==> src/rtl/core_pipe_ctrl_pkg.sv <==
`default_nettype none
// ============================================================================
//  Module   : core_pipe_ctrl_pkg
//  Purpose  : Shared types and constants for the xRV32I pipeline controller
//             (state encodings, bus widths, zero register).
//  Revision : 1.0  initial release
// ============================================================================
package core_pipe_ctrl_pkg;

   // Controller state width and encodings; the fourth code is unused.
   localparam int c_pipe_state_w = 2;

   typedef enum logic [c_pipe_state_w-1:0] {
      PIPE_RUN     = 2'd0,
      PIPE_FLUSH   = 2'd1,
      PIPE_MEMWAIT = 2'd2
   } pipe_state_e;

   // Instruction address bus and register index widths shared with the core.
   localparam int c_inst_addr_w = 32;
   localparam int c_reg_w       = 5;

   // x0 is hard-wired to zero, so writes to it never create a dependency.
   localparam logic [c_reg_w-1:0] c_zero_reg = 5'd0;

endpackage : core_pipe_ctrl_pkg
`default_nettype wire

==> src/rtl/core_hazard_detect.sv <==
`default_nettype none
// ============================================================================
//  Module   : core_hazard_detect
//  Purpose  : Combinational load-use hazard detection between the instruction
//             in ID and a load in EX.
//  Revision : 1.0  initial release
// ============================================================================
module core_hazard_detect
   import core_pipe_ctrl_pkg::*;
(
   input  logic [c_reg_w-1:0] id_rs1_i,
   input  logic [c_reg_w-1:0] id_rs2_i,
   input  logic               id_rs1_used_i,
   input  logic               id_rs2_used_i,
   input  logic [c_reg_w-1:0] ex_rd_i,
   input  logic               ex_reg_we_i,
   input  logic               ex_is_load_i,
   output logic               load_use_o
);

   logic ex_load_writes;
   logic rs1_hit;
   logic rs2_hit;

   // A load result is only available after MEM, so any real consumer in ID must wait.
   always_comb begin
      ex_load_writes = ex_is_load_i & ex_reg_we_i & (ex_rd_i != c_zero_reg);
      rs1_hit        = id_rs1_used_i & (id_rs1_i == ex_rd_i);
      rs2_hit        = id_rs2_used_i & (id_rs2_i == ex_rd_i);
      load_use_o     = ex_load_writes & (rs1_hit | rs2_hit);
   end

endmodule : core_hazard_detect
`default_nettype wire

==> src/rtl/core_pipe_ctrl.sv <==
`default_nettype none
// ============================================================================
//  Module   : core_pipe_ctrl
//  Purpose  : Pipeline sequencing controller: load-use stalls, jump flushes,
//             data-memory wait stalls with timeout, and perf counters.
//  Revision : 1.0  initial release
// ============================================================================
module core_pipe_ctrl
   import core_pipe_ctrl_pkg::*;
#(
   parameter int FLUSH_CYCLES = 2,
   parameter int MEM_WAIT_MAX = 15,
   parameter int CNT_WIDTH    = 32
)(
   input  logic                      clk,
   input  logic                      rst_n,
   input  logic [c_reg_w-1:0]        id_rs1_i,
   input  logic [c_reg_w-1:0]        id_rs2_i,
   input  logic                      id_rs1_used_i,
   input  logic                      id_rs2_used_i,
   input  logic [c_reg_w-1:0]        ex_rd_i,
   input  logic                      ex_reg_we_i,
   input  logic                      ex_is_load_i,
   input  logic                      ex_jump_en_i,
   input  logic [c_inst_addr_w-1:0]  ex_jump_addr_i,
   input  logic                      mem_req_i,
   input  logic                      mem_ack_i,
   output logic                      hold_pc_o,
   output logic                      hold_if_id_o,
   output logic                      hold_id_ex_o,
   output logic                      flush_if_id_o,
   output logic                      flush_id_ex_o,
   output logic                      jump_en_o,
   output logic [c_inst_addr_w-1:0]  jump_addr_o,
   output logic                      mem_timeout_o,
   output logic [c_pipe_state_w-1:0] state_o,
   output logic [CNT_WIDTH-1:0]      stall_cnt_o,
   output logic [CNT_WIDTH-1:0]      flush_cnt_o
);

   // Flush counter holds FLUSH_CYCLES-1; wait counter counts up to MEM_WAIT_MAX.
   localparam int c_fcnt_w = (FLUSH_CYCLES > 1) ? $clog2(FLUSH_CYCLES) : 1;
   localparam int c_wcnt_w = $clog2(MEM_WAIT_MAX + 1);

   localparam logic [c_fcnt_w-1:0] c_flush_init = c_fcnt_w'(FLUSH_CYCLES - 1);
   localparam logic [c_fcnt_w-1:0] c_flush_one  = c_fcnt_w'(1);
   localparam logic [c_wcnt_w-1:0] c_wait_max   = c_wcnt_w'(MEM_WAIT_MAX);
   localparam logic [c_wcnt_w-1:0] c_wait_one   = c_wcnt_w'(1);

   pipe_state_e          state_q, state_d;
   logic [c_fcnt_w-1:0]  fcnt_q, fcnt_d;
   logic [c_wcnt_w-1:0]  wcnt_q, wcnt_d;
   logic [CNT_WIDTH-1:0] stall_cnt_q, stall_cnt_d;
   logic [CNT_WIDTH-1:0] flush_cnt_q, flush_cnt_d;

   logic load_use;
   logic hold_pc;
   logic hold_if_id;
   logic hold_id_ex;
   logic flush_if_id;
   logic flush_id_ex;
   logic jump_en;
   logic mem_timeout;

   core_hazard_detect u_hazard (
      .id_rs1_i      (id_rs1_i),
      .id_rs2_i      (id_rs2_i),
      .id_rs1_used_i (id_rs1_used_i),
      .id_rs2_used_i (id_rs2_used_i),
      .ex_rd_i       (ex_rd_i),
      .ex_reg_we_i   (ex_reg_we_i),
      .ex_is_load_i  (ex_is_load_i),
      .load_use_o    (load_use)
   );

   // Next-state and control decode; memory wait beats jump beats load-use in RUN.
   always_comb begin
      state_d     = state_q;
      fcnt_d      = fcnt_q;
      wcnt_d      = wcnt_q;
      hold_pc     = 1'b0;
      hold_if_id  = 1'b0;
      hold_id_ex  = 1'b0;
      flush_if_id = 1'b0;
      flush_id_ex = 1'b0;
      jump_en     = 1'b0;
      mem_timeout = 1'b0;
      case (state_q)
         PIPE_RUN: begin
            if (mem_req_i && !mem_ack_i) begin
               hold_pc    = 1'b1;
               hold_if_id = 1'b1;
               hold_id_ex = 1'b1;
               state_d    = PIPE_MEMWAIT;
               wcnt_d     = c_wait_one;
            end else if (ex_jump_en_i) begin
               jump_en     = 1'b1;
               flush_if_id = 1'b1;
               flush_id_ex = 1'b1;
               if (FLUSH_CYCLES > 1) begin
                  state_d = PIPE_FLUSH;
                  fcnt_d  = c_flush_init;
               end
            end else if (load_use) begin
               hold_pc     = 1'b1;
               hold_if_id  = 1'b1;
               flush_id_ex = 1'b1;
            end
         end
         PIPE_FLUSH: begin
            // Wrong-path instructions: every request is ignored here.
            flush_if_id = 1'b1;
            fcnt_d      = fcnt_q - c_flush_one;
            if (fcnt_q <= c_flush_one) begin
               state_d = PIPE_RUN;
            end
         end
         PIPE_MEMWAIT: begin
            if (mem_ack_i) begin
               state_d = PIPE_RUN;
            end else if (wcnt_q == c_wait_max) begin
               mem_timeout = 1'b1;
               state_d     = PIPE_RUN;
            end else begin
               hold_pc    = 1'b1;
               hold_if_id = 1'b1;
               hold_id_ex = 1'b1;
               wcnt_d     = wcnt_q + c_wait_one;
            end
         end
         default: begin
            state_d = PIPE_RUN;
         end
      endcase
   end

   // Performance counters wrap naturally at 2^CNT_WIDTH.
   always_comb begin
      stall_cnt_d = stall_cnt_q;
      flush_cnt_d = flush_cnt_q;
      if (hold_pc) begin
         stall_cnt_d = stall_cnt_q + CNT_WIDTH'(1);
      end
      if (jump_en) begin
         flush_cnt_d = flush_cnt_q + CNT_WIDTH'(1);
      end
   end

   // State and counter registers; reset abandons any flush or memory wait.
   always_ff @(posedge clk or negedge rst_n) begin
      if (!rst_n) begin
         state_q     <= PIPE_RUN;
         fcnt_q      <= '0;
         wcnt_q      <= '0;
         stall_cnt_q <= '0;
         flush_cnt_q <= '0;
      end else begin
         state_q     <= state_d;
         fcnt_q      <= fcnt_d;
         wcnt_q      <= wcnt_d;
         stall_cnt_q <= stall_cnt_d;
         flush_cnt_q <= flush_cnt_d;
      end
   end

   // Controls are forced low while reset is asserted, whatever the inputs do.
   always_comb begin
      hold_pc_o     = rst_n & hold_pc;
      hold_if_id_o  = rst_n & hold_if_id;
      hold_id_ex_o  = rst_n & hold_id_ex;
      flush_if_id_o = rst_n & flush_if_id;
      flush_id_ex_o = rst_n & flush_id_ex;
      jump_en_o     = rst_n & jump_en;
      jump_addr_o   = (rst_n && jump_en) ? ex_jump_addr_i : '0;
      mem_timeout_o = rst_n & mem_timeout;
      state_o       = state_q;
      stall_cnt_o   = stall_cnt_q;
      flush_cnt_o   = flush_cnt_q;
   end

endmodule : core_pipe_ctrl
`default_nettype wire
==> config.mk <==
export PLATFORM = ihp-sg13g2
export DESIGN_NAME = core_pipe_ctrl
export DESIGN_NICKNAME = d
export VERILOG_FILES = /design/src/rtl/core_pipe_ctrl_pkg.sv /design/src/rtl/core_hazard_detect.sv /design/src/rtl/core_pipe_ctrl.sv
export SDC_FILE = /design/constraint.sdc
export NUM_CORES = 1
export LEC_CHECK = 0
export ABC_CLOCK_PERIOD_IN_PS = 1590
export BUFFER_PORTS_ARGS = -buffer_cell sg13g2_buf_2
export CAP_MARGIN = 30
export CORE_UTILIZATION = 45
export DETAILED_ROUTE_END_ITERATION = 6
export GPL_ROUTABILITY_DRIVEN = 1
export PLACE_DENSITY_LB_ADDON = 0.05
export RECOVER_POWER = 25
export SKIP_LAST_GASP = 1
export SLEW_MARGIN = 20
export SYNTH_ARGS = -nofsm -noshare
export SYNTH_HDL_FRONTEND = slang
export SYNTH_SLANG_ARGS = --single-unit
export TNS_END_PERCENT = 30
==> constraint.sdc <==
create_clock -name clk -period 1.59 [get_ports clk]
set_clock_uncertainty 0.1 [all_clocks]
set_input_delay 0.2385 -clock clk [delete_from_list [all_inputs] [get_ports clk]]
set_output_delay 0.2385 -clock clk [all_outputs]
set_load 0.01 [all_outputs]
After elaboration in Yosys (flattened, before gate mapping). Index checks and enable logic that the tools add are counted.

ROM bits: 0. Register bits: 70. Bits in latches: 0. Memory bits (writable): 0. Memories kept: 0.

Shift-type cells: 0. $lt $le $gt $ge: 0. Mux-type cells: 28. Add/subtract/negate cells: 3. Reductions and logical operators: 8. Equality and inequality tests: 10. Multiply operators: 0. Bitwise logic cells: 12. Divide/modulo/power cells: 0.

Operators by type and width (count): $add A32 B1 Y32 const B (2); $mux W32 (1); $mux W1 (15); $mux W4 (3); $and A1 B1 Y1 (11); $eq A5 B5 Y1 (2); $mux W2 (4); $pmux W4 S2 (1); $ne A2 B2 Y1 const B (3); $ne A3 B3 Y1 const B (2); $pmux W1 S2 (3); $reduce_bool A5 Y1 (1); $add A4 B1 Y4 const B (1); $eq A4 B4 Y1 const B (1); $pmux W2 S2 (1); $reduce_and A4 Y1 (1); $eq A2 B1 Y1 const B (1); $eq A2 B2 Y1 const B (1); $logic_and A1 B1 Y1 (2); $logic_not A2 Y1 (1); $reduce_and A2 Y1 (1); $reduce_bool A2 Y1 (1); $logic_not A1 Y1 (1); $or A1 B1 Y1 (1).

Longest topological paths before layout. Gate-level depths: netlist of run 1.

Depth after elaboration: 9. Mapped depth: 8. Gate-level depth less buffers: 7.

Modules after synthesis. From an unflattened synthesis of run 1, not the netlist that was laid out.

Cells, all modules: 346. Area total of the unflattened synthesis: 6361.3 µm².

By module, submodules not included: core_pipe_ctrl (area each 6116.3 µm², cells an instance 328, times used 1); core_hazard_detect (area each 244.9 µm², cells an instance 18, times used 1).

Worst setup path after synthesis of run 1. OpenSTA, ideal clock, no wires.

Path type: reg2reg. From: reg state_q[1] (netlist: state_o[1]). To: reg flush_cnt_q[23] (netlist: flush_cnt_o[23]). Data arrival time: 1.311 ns. Cell stages (with the launch flop): 9. Data required time: 1.366 ns. Library setup time: 0.124 ns. Clock period less this slack: 1.535 ns. Slack: 0.055 ns. Path through: dfrbpq_1 or2_1 buf_4 nor4_2 nand4_1 buf_2 nor3_2 and3_1 xor2_1.

Cells in the longest elaborated chain, start to end: 2.

RTL lines: from (decl) (RTL line core_pipe_ctrl.sv:50) `pipe_state_e state_q, state_d;`; from (signal assigned) (RTL line core_pipe_ctrl.sv:158) `state_q <= state_d;`; $logic_not A2 Y1 (RTL line core_pipe_ctrl.sv:88) `case (state_q)`; $mux W1 (RTL line core_pipe_ctrl.sv:88); to (signal assigned) (RTL line core_pipe_ctrl.sv:162) `flush_cnt_q <= flush_cnt_d;`; to (decl) (RTL line core_pipe_ctrl.sv:54) `logic [CNT_WIDTH-1:0] flush_cnt_q, flush_cnt_d;`.

No other way between the ends. A chain may end at the register's enable or synchronous reset.

Worst setup path after layout of run 1.
From: reg state_q[0] (netlist: state_o[0]). To: out hold_pc_o.

Cells in the longest elaborated chain, start to end: 3.

RTL lines: $eq A2 B2 Y1 or $logic_not A2 Y1 (tied branches) (RTL line core_pipe_ctrl.sv:88); $pmux W1 S2 (*) (RTL line core_pipe_ctrl.sv:88); $and A1 B1 Y1 (*) (RTL line core_pipe_ctrl.sv:168) `hold_pc_o = rst_n & hold_pc;`; to (decl) (RTL line core_pipe_ctrl.sv:28) `output logic hold_pc_o,`.

Every way passes the cells marked *; elsewhere a longest branch is shown, timed or not.

==> results of run 1 <==
critical path: stages, from the launching register on:
cell      delay, ns
dfrbpq_2       0.20
or2_1          0.12
buf_1          0.12
nor2_1         0.07
nand2_1        0.06
o21ai_1        0.13
and2_1         0.14
buf_2          0.10
what timing repair did:
action / 4_1_cts / 5_1_grt
pin swaps: 4 / 25
gates resized for setup: 14 / 25
setup buffers: 7 / 14
endpoints found under the setup margin: 40 / 75
synthesized netlist by cell type (5+ instances only):
cell / n
dfrbpq_1: 70
xor2_1: 22
nand3_1: 24
nand4_1: 21
and4_1: 5
and2_1: 38
nor4_1: 6
nor2_1: 15
o21ai_1: 8
nor3_1: 5
nor2b_1: 5
xnor2_1: 52
buf_1: 7
inv_1: 13
nand2_1: 30
logic make-up after synthesis:
kind of cell / count (synthesis)
compound gates: 15
xor+xnor: 74
buf+inv: 22
flops: 70
simple gates: 161
worst paths after layout:
check                                            startpoint                           to  slack (ns)  cells after the start
worst max-delay path                 state_o[0]$_DFFE_PN0P_                    hold_pc_o      -0.003                      7
max in group asynchronous                             rst_n  flush_cnt_o[31]$_DFFE_PN0P_        0.59                      4
worst min-delay path                                  rst_n        wcnt_q[3]$_DFFE_PN0P_        0.02                      1
worst max register to register       state_o[0]$_DFFE_PN0P_  stall_cnt_o[27]$_DFFE_PN0P_        0.08                      9
worst min register to register  stall_cnt_o[31]$_DFFE_PN0P_  stall_cnt_o[31]$_DFFE_PN0P_        0.18                      1
min in group clk                                  mem_req_i        wcnt_q[3]$_DFFE_PN0P_        0.05                      4
area by class of cell:
class,count,area [um2]
clock buffer,17,391.9
clock inverter,10,54.43
fill,679,4427
inverter,13,70.76
multi-input combinational,250,2772
sequential,70,3438
timing repair buffer,234,2181
power breakdown:
group          switching (mW)  internal [mW]
Clock                   0.484          0.776
Combinational           0.275          0.278
Sequential             0.0755           2.59
per-stage QoR:
step	setup TNS [ns]	worst slack (ns)	instance area, um2	hold slack, ns	cells
after global routing	-3.338	-0.09526	8909	0.001929	594
after CTS	-0.08187	-0.02129	8680	0.01497	580
final	-0.003120	-0.003120	8909	0.02104	594
after floorplan	0	0.05534	6301	0.1853	342
after global placement	-0.03309	-0.01780	8096	0.1688	546
after detailed placement	-0.06346	-0.02535	8096	0.1719	546
cell usage in the layout (no fill, tap or decap), drive strengths merged:
cell	netlist	routed
a21oi	4	4
a22oi	3	3
and2	38	38
and3	2	2
and4	5	5
buf	9	251
dfrbpq	70	70
inv	13	23
nand2	30	30
nand2b	4	4
nand3	24	24
nand3b	1	1
nand4	21	21
nor2	15	15
nor2b	5	5
nor3	6	6
nor4	9	9
o21ai	8	8
or2	1	1
xnor2	52	52
xor2	22	22
sequential cells by signal, summed over array words and instances (netlist names):
name         flops
wcnt_q           4
stall_cnt_o     32
flush_cnt_o     32
state_o          2
per-layer routing:
layer	share of wire, %	global-route usage [%]	vias to the layer above
Metal1	-	-	1702
Metal3	48	13.82	36
Metal2	51	19.49	1365
Metal4	1.2	0	0
Metal5	0	0	-
==> results.yml, run 1 <==
outcome:
  status: "complete, but fails checks"
  violations: "fanout limit, setup timing"
timing:
  rsz0062_at_grt: "true"
  drv_fanout: 1
  fin_ws_ns: -0.003120
  finalSetupViolations: 1
  max-slew-margin-rel_pct: 90.41
  fmax_mhz: 627.7
  fin_crit_ns: 1.593
  finalHoldViolCount: 0
  tightest_slew_ns: 0.2404
  slew_viol_final: 0
  timing.final.crit_share_pct: 100.2
drt:
  routed_wl_um: 14180
  dr_wl_metal4_um: 168
  postRouteAntennaNets: 0
  routedWlPerCell_um: 23.87
  dr_total_vias: 3103
  metal2Wirelength_um: 7201
  metal3WireLength_um: 6809
  via_per_inst: 5.224
  drtIter0Drc: 201
  drc_errors: 0
  dr.pass1.iters: 4
synth:
  synth_seq_cells: 70
  synth_top_area_cell: "dfrbpq_1"
  syn-cell-area_um2: 6301
  yosys_warnings: 1
  synth_compound_area_share_pct: 2.244
  muxShareOfSynthArea_pct: 0
  synthXorXnorAreaFrac_pct: 17.05
  postSynthCellCount: 342
  synth_comb_area_leader: "simple AND/OR/NAND/NOR gates"
  synthFlopType: "dfrbpq_1"
  synthTopCellsByArea: "dfrbpq_1, xnor2_1, and2_1"
  synth_top_area_share_pct: 54.42
  ys_types: 25
  synth-simple-area-share_pct: 23.99
  syn_avg_cell_area_um2: 18.43
  synth_nets: 398
  ys_seq_area_share_pct: 54.42
placed_design:
  hpwl_um: 11480
  gp_congestion: 0.6362
  place.port_buffers: 160
critical_path:
  crit_required_ns: 1.25
  crit_fanout: 4
  end_kind: "output pin"
  crit_arrival_ns: 1.25
  crit_type: "flop to output pin"
  start_kind: "flop"
floorplanning:
  start_util_pct: 47.25
  dieArea_um2: 23510
  fp.dieW_um: 153.3
  fp-row-count: 30
  die_y_um: 153.3
  design.core.area_um2: 13340
  ioPinCount: 161
  num_tap_cells: 0
global_routing:
  grt_util_all_layers_pct: 8.170
  overflow: 0
  grt_pass1_wl_um: 21780
  grt_max_degree: 17
  grt_pass1_vias: 3271
  antenna_found_initial: 0
layout:
  num-nets-final: 642
  drive_gt1_share_pct: 34.51
  final_util_pct: 66.80
  antenna_cells: 0
  synthToLayoutAreaGrowth_pct: 41.38
cts:
  cts.reportedPaths.clkPinSlew_ns: 0.03
  clock_sinks: 70
  htree_levels: 4
  cts_root_buf: "buf_4"
  cts_tree: "done"
  clk_latency_ns: 0.33
  cts_hold_buffers: 0
  numCtsBuffers: 17
  max-clock-path-buffers: 2
power:
  power_density_nw_per_um2: 502.8
  finalPower_mw: 4.480
  leakage_nw: 335.9
  irDropWorstVdd_v: 0.02183
hold_path:
  hp-class: "primary input to asynchronous set/reset pin"
job:
  max-cap-violations: 0
No activity file was read; power rests on OpenSTA's default activity.
==> run 2: changes to the inputs <==
--- a/config.mk
+++ b/config.mk
@@ -8,7 +8,9 @@
 export ABC_CLOCK_PERIOD_IN_PS = 1590
 export BUFFER_PORTS_ARGS = -buffer_cell sg13g2_buf_2
 export CAP_MARGIN = 30
-export CORE_UTILIZATION = 45
+export CELL_PAD_IN_SITES_DETAIL_PLACEMENT = 2
+export CELL_PAD_IN_SITES_GLOBAL_PLACEMENT = 2
+export CORE_UTILIZATION = 28
 export DETAILED_ROUTE_END_ITERATION = 6
 export GPL_ROUTABILITY_DRIVEN = 1
 export PLACE_DENSITY_LB_ADDON = 0.05
==> run 2 against run 1 <==
  * The flow finishes with violations (fanout limit)
  * Cell count up 1.7%
  * Power up 20%
  * Maximum frequency up 0.48%
  * Global-route usage down 1.4 points
  * Routed wire length up 19%
  * Die area up 46%
  * Non-clock buffer count up 10
  * Core utilization down 25 points
  * Combinational power up 0.7%
  * Worst setup slack better by 0.0075 ns
  * Flip-flop and latch count unchanged
  * Critical path depth up 1
  * Largest power group unchanged
==> results.yml, run 2 (synthesized netlist as in run 1, its figures left out) <==
drt:
  via_per_inst: 5.217
  routedWlPerCell_um: 28.00
  drc_errors: 0
  dr.pass1.iters: 4
  dr_total_vias: 3151
  routed_wl_um: 16910
  postRouteAntennaNets: 0
  drtIter0Drc: 112
layout:
  antenna_cells: 0
  fin_area_um2: 9302
  drive_gt1_share_pct: 34.93
  multi_input_area_um2: 2774
  fillerInstances: 1488
  seq_area_um2: 3435
  layout_commonest_cell: "buf_2"
  synthToLayoutAreaGrowth_pct: 47.62
  final_cell_mix: "buf_2, dfrbpq_1, buf_1, xnor2_1, and2_1"
  num-nets-final: 652
critical_path:
  crit_type: "flop to flop"
  start_kind: "flop"
  crit_fanout: 7
  crit_arrival_ns: 1.66
  end_kind: "flop"
  crit_required_ns: 1.67
timing:
  rsz0062_at_grt: "true"
  drv_fanout: 1
  finalHoldViolCount: 0
  finalSetupViolations: 0
  holdWs_ns: 0.1043
  timing.final.crit_share_pct: 99.72
  tightest_slew_ns: 0.2561
  fin_ws_ns: 0.004422
  max-slew-margin-rel_pct: 89.79
  slew_viol_final: 0
  finalSetupTns_ns: 0
  fmax_mhz: 630.7
  fin_crit_ns: 1.586
floorplanning:
  dieArea_um2: 34230
  fp-row-count: 39
  start_util_pct: 28.63
  fp.dieW_um: 185.0
  num_tap_cells: 0
  ioPinCount: 161
  design.core.area_um2: 22010
  die_y_um: 185.0
power:
  comb_power_share_pct: 10.4
  p_switching_mw: 1.001
  swShare_pct: 18.58
  p_int_mw: 4.384
  leakage_nw: 838.6
  finalPower_mw: 5.385
  power_density_nw_per_um2: 578.9
  irDropWorstVdd_v: 0.004615
  seq_power_share_pct: 49.6
  power_frac_clock_pct: 40.1
outcome:
  violations: "fanout limit"
  status: "complete, but fails checks"
hold_path:
  hp-class: "primary input to flop"
placed_design:
  place.port_buffers: 160
  gp_congestion: 0.5970
  place_ws_ns: -0.1257
  placed_area_um2: 8179
  hpwl_um: 13600
global_routing:
  grt_pass1_vias: 3669
  antenna_found_initial: 0
  overflow: 0
  grt_max_degree: 17
  grt_util_all_layers_pct: 6.785
  grt_pass1_wl_um: 25800
cts:
  clock_sinks: 70
  clk_latency_ns: 0.30
  cts_root_buf: "buf_8"
  cts.reportedPaths.clkPinSlew_ns: 0.03
  htree_levels: 4
  max-clock-path-buffers: 2
  cts_hold_buffers: 0
  numCtsBuffers: 17
  cts_tree: "done"
job:
  max-cap-violations: 0
run 2: changes by cell type in the layout (fill, tap and decap cells not counted), moves of 2 or more:
cell      before  now
buf_1         65   67
buf_8         27    9
buf_4          4    2
buf_16         0   16
dfrbpq_1      65   67
buf_2        155  167
dfrbpq_2       5    3
run 2: area by class of cell:
class	count	share of cell area (%)
sequential	70	36.92
multi-input combinational	250	29.82
timing repair buffer	244	23.85
clock buffer	17	8.055
inverter	13	0.7607
clock inverter	10	0.5851
run 2: critical path, stage by stage, from the launching register on:
cell and delay, ns:
dfrbpq_1 0.21, and4_1 0.19, and3_2 0.18, nand4_1 0.15
o21ai_1 0.16, buf_4 0.15, buf_1 0.08, nand4_1 0.13
xnor2_1 0.12
run 2: final timing paths:
check	from	to	slack (ns)	depth (start not counted)
worst min register to register	flush_cnt_o[31]$_DFFE_PN0P_	flush_cnt_o[31]$_DFFE_PN0P_	0.18	1
worst max-delay path	stall_cnt_o[7]$_DFFE_PN0P_	stall_cnt_o[27]$_DFFE_PN0P_	0.004	8
min in group asynchronous	rst_n	stall_cnt_o[23]$_DFFE_PN0P_	0.27	2
max in group asynchronous	rst_n	wcnt_q[0]$_DFFE_PN0P_	0.70	4
worst max register to register	stall_cnt_o[7]$_DFFE_PN0P_	stall_cnt_o[27]$_DFFE_PN0P_	0.004	8
worst min-delay path	mem_req_i	wcnt_q[3]$_DFFE_PN0P_	0.10	4
run 2: layer usage:
layer / track usage (%) / up-vias / wire (um)
Metal1: - / 1731 / -
Metal2: 16.91 / 1410 / 9425
Metal3: 10.84 / 10 / 7405
Metal4: 0 / 0 / 83
Metal5: 0 / - / 0
run 2: power by group through the flow:
stage	Clock (mW)	Sequential, mW	Combinational [mW]
final	2.16	2.67	0.558
after global routing	2.29	2.69	0.623
after CTS	2.21	2.67	0.553
after detailed placement	0	2.69	0.534
after global placement	0	2.69	0.527
after floorplan	0	2.73	0.168
run 2: stage by stage:
stage | std cells | util (%)
after floorplan | 342 | -
after global placement | 556 | 37.17
after detailed placement | 556 | 37.17
after CTS | 593 | 41.35
after global routing | 604 | 42.27
final | 604 | 42.27
run 2: timing repair:
action	4_1_cts	5_1_grt
pin swaps	4	21
endpoints found under the setup margin	40	75
setup buffers	10	14
resized for setup	9	23
==> run 3: changes to the inputs <==
--- a/config.mk
+++ b/config.mk
@@ -5,12 +5,12 @@
 export SDC_FILE = /design/constraint.sdc
 export NUM_CORES = 1
 export LEC_CHECK = 0
-export ABC_CLOCK_PERIOD_IN_PS = 1590
+export ABC_CLOCK_PERIOD_IN_PS = 2029
 export BUFFER_PORTS_ARGS = -buffer_cell sg13g2_buf_2
 export CAP_MARGIN = 30
 export CELL_PAD_IN_SITES_DETAIL_PLACEMENT = 2
 export CELL_PAD_IN_SITES_GLOBAL_PLACEMENT = 2
-export CORE_UTILIZATION = 28
+export CORE_UTILIZATION = 34
 export DETAILED_ROUTE_END_ITERATION = 6
 export GPL_ROUTABILITY_DRIVEN = 1
 export PLACE_DENSITY_LB_ADDON = 0.05
==> constraint.sdc (replaced) <==
create_clock -name clk -period 2.03 [get_ports clk]
set_clock_uncertainty 0.1 [all_clocks]
set_input_delay 0.3045 -clock clk [delete_from_list [all_inputs] [get_ports clk]]
set_output_delay 0.3045 -clock clk [all_outputs]
set_load 0.01 [all_outputs]
==> run 3 against run 2 <==
  * The run still ends with fanout limit unresolved
  * Clock power is 53% lower
  * Non-clock buffer count is 52 lower
  * Register-to-register slack better by 0.23 ns
  * Core utilization increased by 4.2 points
  * Critical path depth is 2 lower
  * Worst setup slack better by 0.080 ns
  * Largest power group unchanged
  * Highest routed layer unchanged
==> results.yml, run 3 (synthesized netlist as in run 1, its figures left out) <==
outcome:
  status: "complete, but fails checks"
  violations: "fanout limit"
layout:
  fillerInstances: 1189
  final_cell_mix: "buf_2, dfrbpq_1, xnor2_1, buf_1, and2_1"
  synthToLayoutAreaGrowth_pct: 32.59
  fin_area_um2: 8355
  drive_gt1_share_pct: 31.88
  antenna_cells: 0
  layout_commonest_cell: "buf_2"
  num-nets-final: 600
drt:
  routed_wl_um: 16290
  routedWlPerCell_um: 29.50
  via_per_inst: 5.471
  dr.pass1.iters: 4
  dr_total_vias: 3020
  postRouteAntennaNets: 0
  drc_errors: 0
  drtIter0Drc: 91
floorplanning:
  fp-row-count: 35
  num_tap_cells: 0
  die_y_um: 171.1
  ioPinCount: 161
  design.core.area_um2: 17970
  fp.dieW_um: 171.1
  start_util_pct: 35.06
  dieArea_um2: 29290
critical_path:
  crit_required_ns: 1.63
  end_kind: "output pin"
  crit_fanout: 6
  path_cells: "and2_1 > nand4_1 > nand2_1 > o21ai_1 > and2_1 > buf_2"
  ff2ff_setup_slack_ns: 0.23
  critPathLaunch: "wcnt_q[0]$_DFFE_PN0P_"
  cpMostUsedCell: "and2_1"
  r2r_start: "stall_cnt_o[0]$_DFFE_PN0P_"
  cp_slowest_cell: "nand4_1"
  crit_type: "flop to output pin"
  start_kind: "flop"
  crit_arrival_ns: 1.54
  crit_path_end: "hold_pc_o"
  path_delay_family: "simple AND/OR/NAND/NOR gates"
  rr_worst_depth: 8
  path_depth: 6
  crit_path_max_incr_delay_ns: 0.27
  path_buf_inv: 1
  r2r_end: "stall_cnt_o[13]$_DFFE_PN0P_"
cts:
  htree_levels: 4
  cts_tree: "done"
  max-clock-path-buffers: 2
  cts_hold_buffers: 0
  clk_latency_ns: 0.33
  numCtsBuffers: 17
  cts.reportedPaths.clkPinSlew_ns: 0.04
  clock_sinks: 70
  cts_root_buf: "buf_4"
power:
  finalPower_mw: 3.479
  power_density_nw_per_um2: 416.3
  leakage_nw: 631.8
  irDropWorstVdd_v: 0.007488
global_routing:
  antenna_found_initial: 0
  overflow: 0
  grt_pass1_vias: 3405
  grt_util_all_layers_pct: 7.666
  grt_max_degree: 17
  grt_pass1_wl_um: 24900
timing:
  fmax_mhz: 514.0
  slew_viol_final: 0
  tightest_slew_ns: 0.3520
  finalHoldViolCount: 0
  rsz0062_at_grt: "true"
  drv_fanout: 1
  max-slew-margin-rel_pct: 85.96
  timing.final.crit_share_pct: 95.84
  fin_crit_ns: 1.946
  finalSetupViolations: 0
job:
  max-cap-violations: 0
placed_design:
  gp_congestion: 0.6070
  hpwl_um: 13300
  placed_area_um2: 7862
  place.port_buffers: 160
hold_path:
  hp-class: "primary input to flop"
run 3: changes by cell type in the layout (fill, tap and decap cells not counted), sizes merged:
cell / previous run / this run
buf: 261 / 209
run 3: worst min-delay path by stage:
stage	cells after the start	endpoint	from	slack, ns
after global placement	1	stall_cnt_o[31]$_DFFE_PN0P_	stall_cnt_o[31]$_DFFE_PN0P_	0.17
after global routing	4	wcnt_q[3]$_DFFE_PN0P_	mem_req_i	0.13
after detailed placement	1	stall_cnt_o[31]$_DFFE_PN0P_	stall_cnt_o[31]$_DFFE_PN0P_	0.17
after floorplan	1	stall_cnt_o[31]$_DFFE_PN0P_	stall_cnt_o[31]$_DFFE_PN0P_	0.19
final	4	wcnt_q[3]$_DFFE_PN0P_	mem_req_i	0.12
after CTS	4	wcnt_q[3]$_DFFE_PN0P_	mem_req_i	0.11
run 3: stage by stage:
stage	util [%]	cells	setup TNS, ns	hold WS (ns)	setup slack [ns]
floorplan	-	342	0	0.1853	0.4227
global placement	43.75	518	0	0.1713	0.2142
detailed placement	43.75	518	0	0.1744	0.1171
CTS	46.28	545	0	0.1069	0.01647
global route	46.49	552	-1.221	0.1297	-0.1022
finish	46.49	552	0	0.1159	0.08437
run 3: per-layer routing:
metal,wire length [um],global-route usage (%),share of wire [%]
Metal4,44,0,0.27
Metal2,8622,18.62,53
Metal5,0,0,0
Metal3,7619,12.63,47
run 3: layout make-up:
class                   count  area (um2)  area share (%)
clock inverters            10       54.43          0.6515
inverters                  13       70.76          0.8469
clock buffers              17       391.9           4.691
flip-flops and latches     70        3433           41.09
multi-input cells         250        2731           32.68
repair buffers            192        1675           20.04
run 3: worst register-to-register path, stage delays in order, from the launching register on:
cell,delay (ns)
dfrbpq_1,0.24
nand4_1,0.20
nor3_1,0.22
nand4_1,0.17
o21ai_1,0.17
buf_1,0.21
buf_1,0.15
nand3_1,0.11
xnor2_1,0.11
run 3: repair_timing:
item,4_1_cts,5_1_grt
gates cloned,0,0
endpoints found under the setup margin,25,34
pin swaps,0,4
setup buffers,0,7
gates resized for setup,3,5
run 3: where the power goes:
part           internal [mW]  switching [mW]
sequential              2.03          0.0966
clock                  0.608           0.402
combinational          0.172           0.174
total                   2.81           0.672
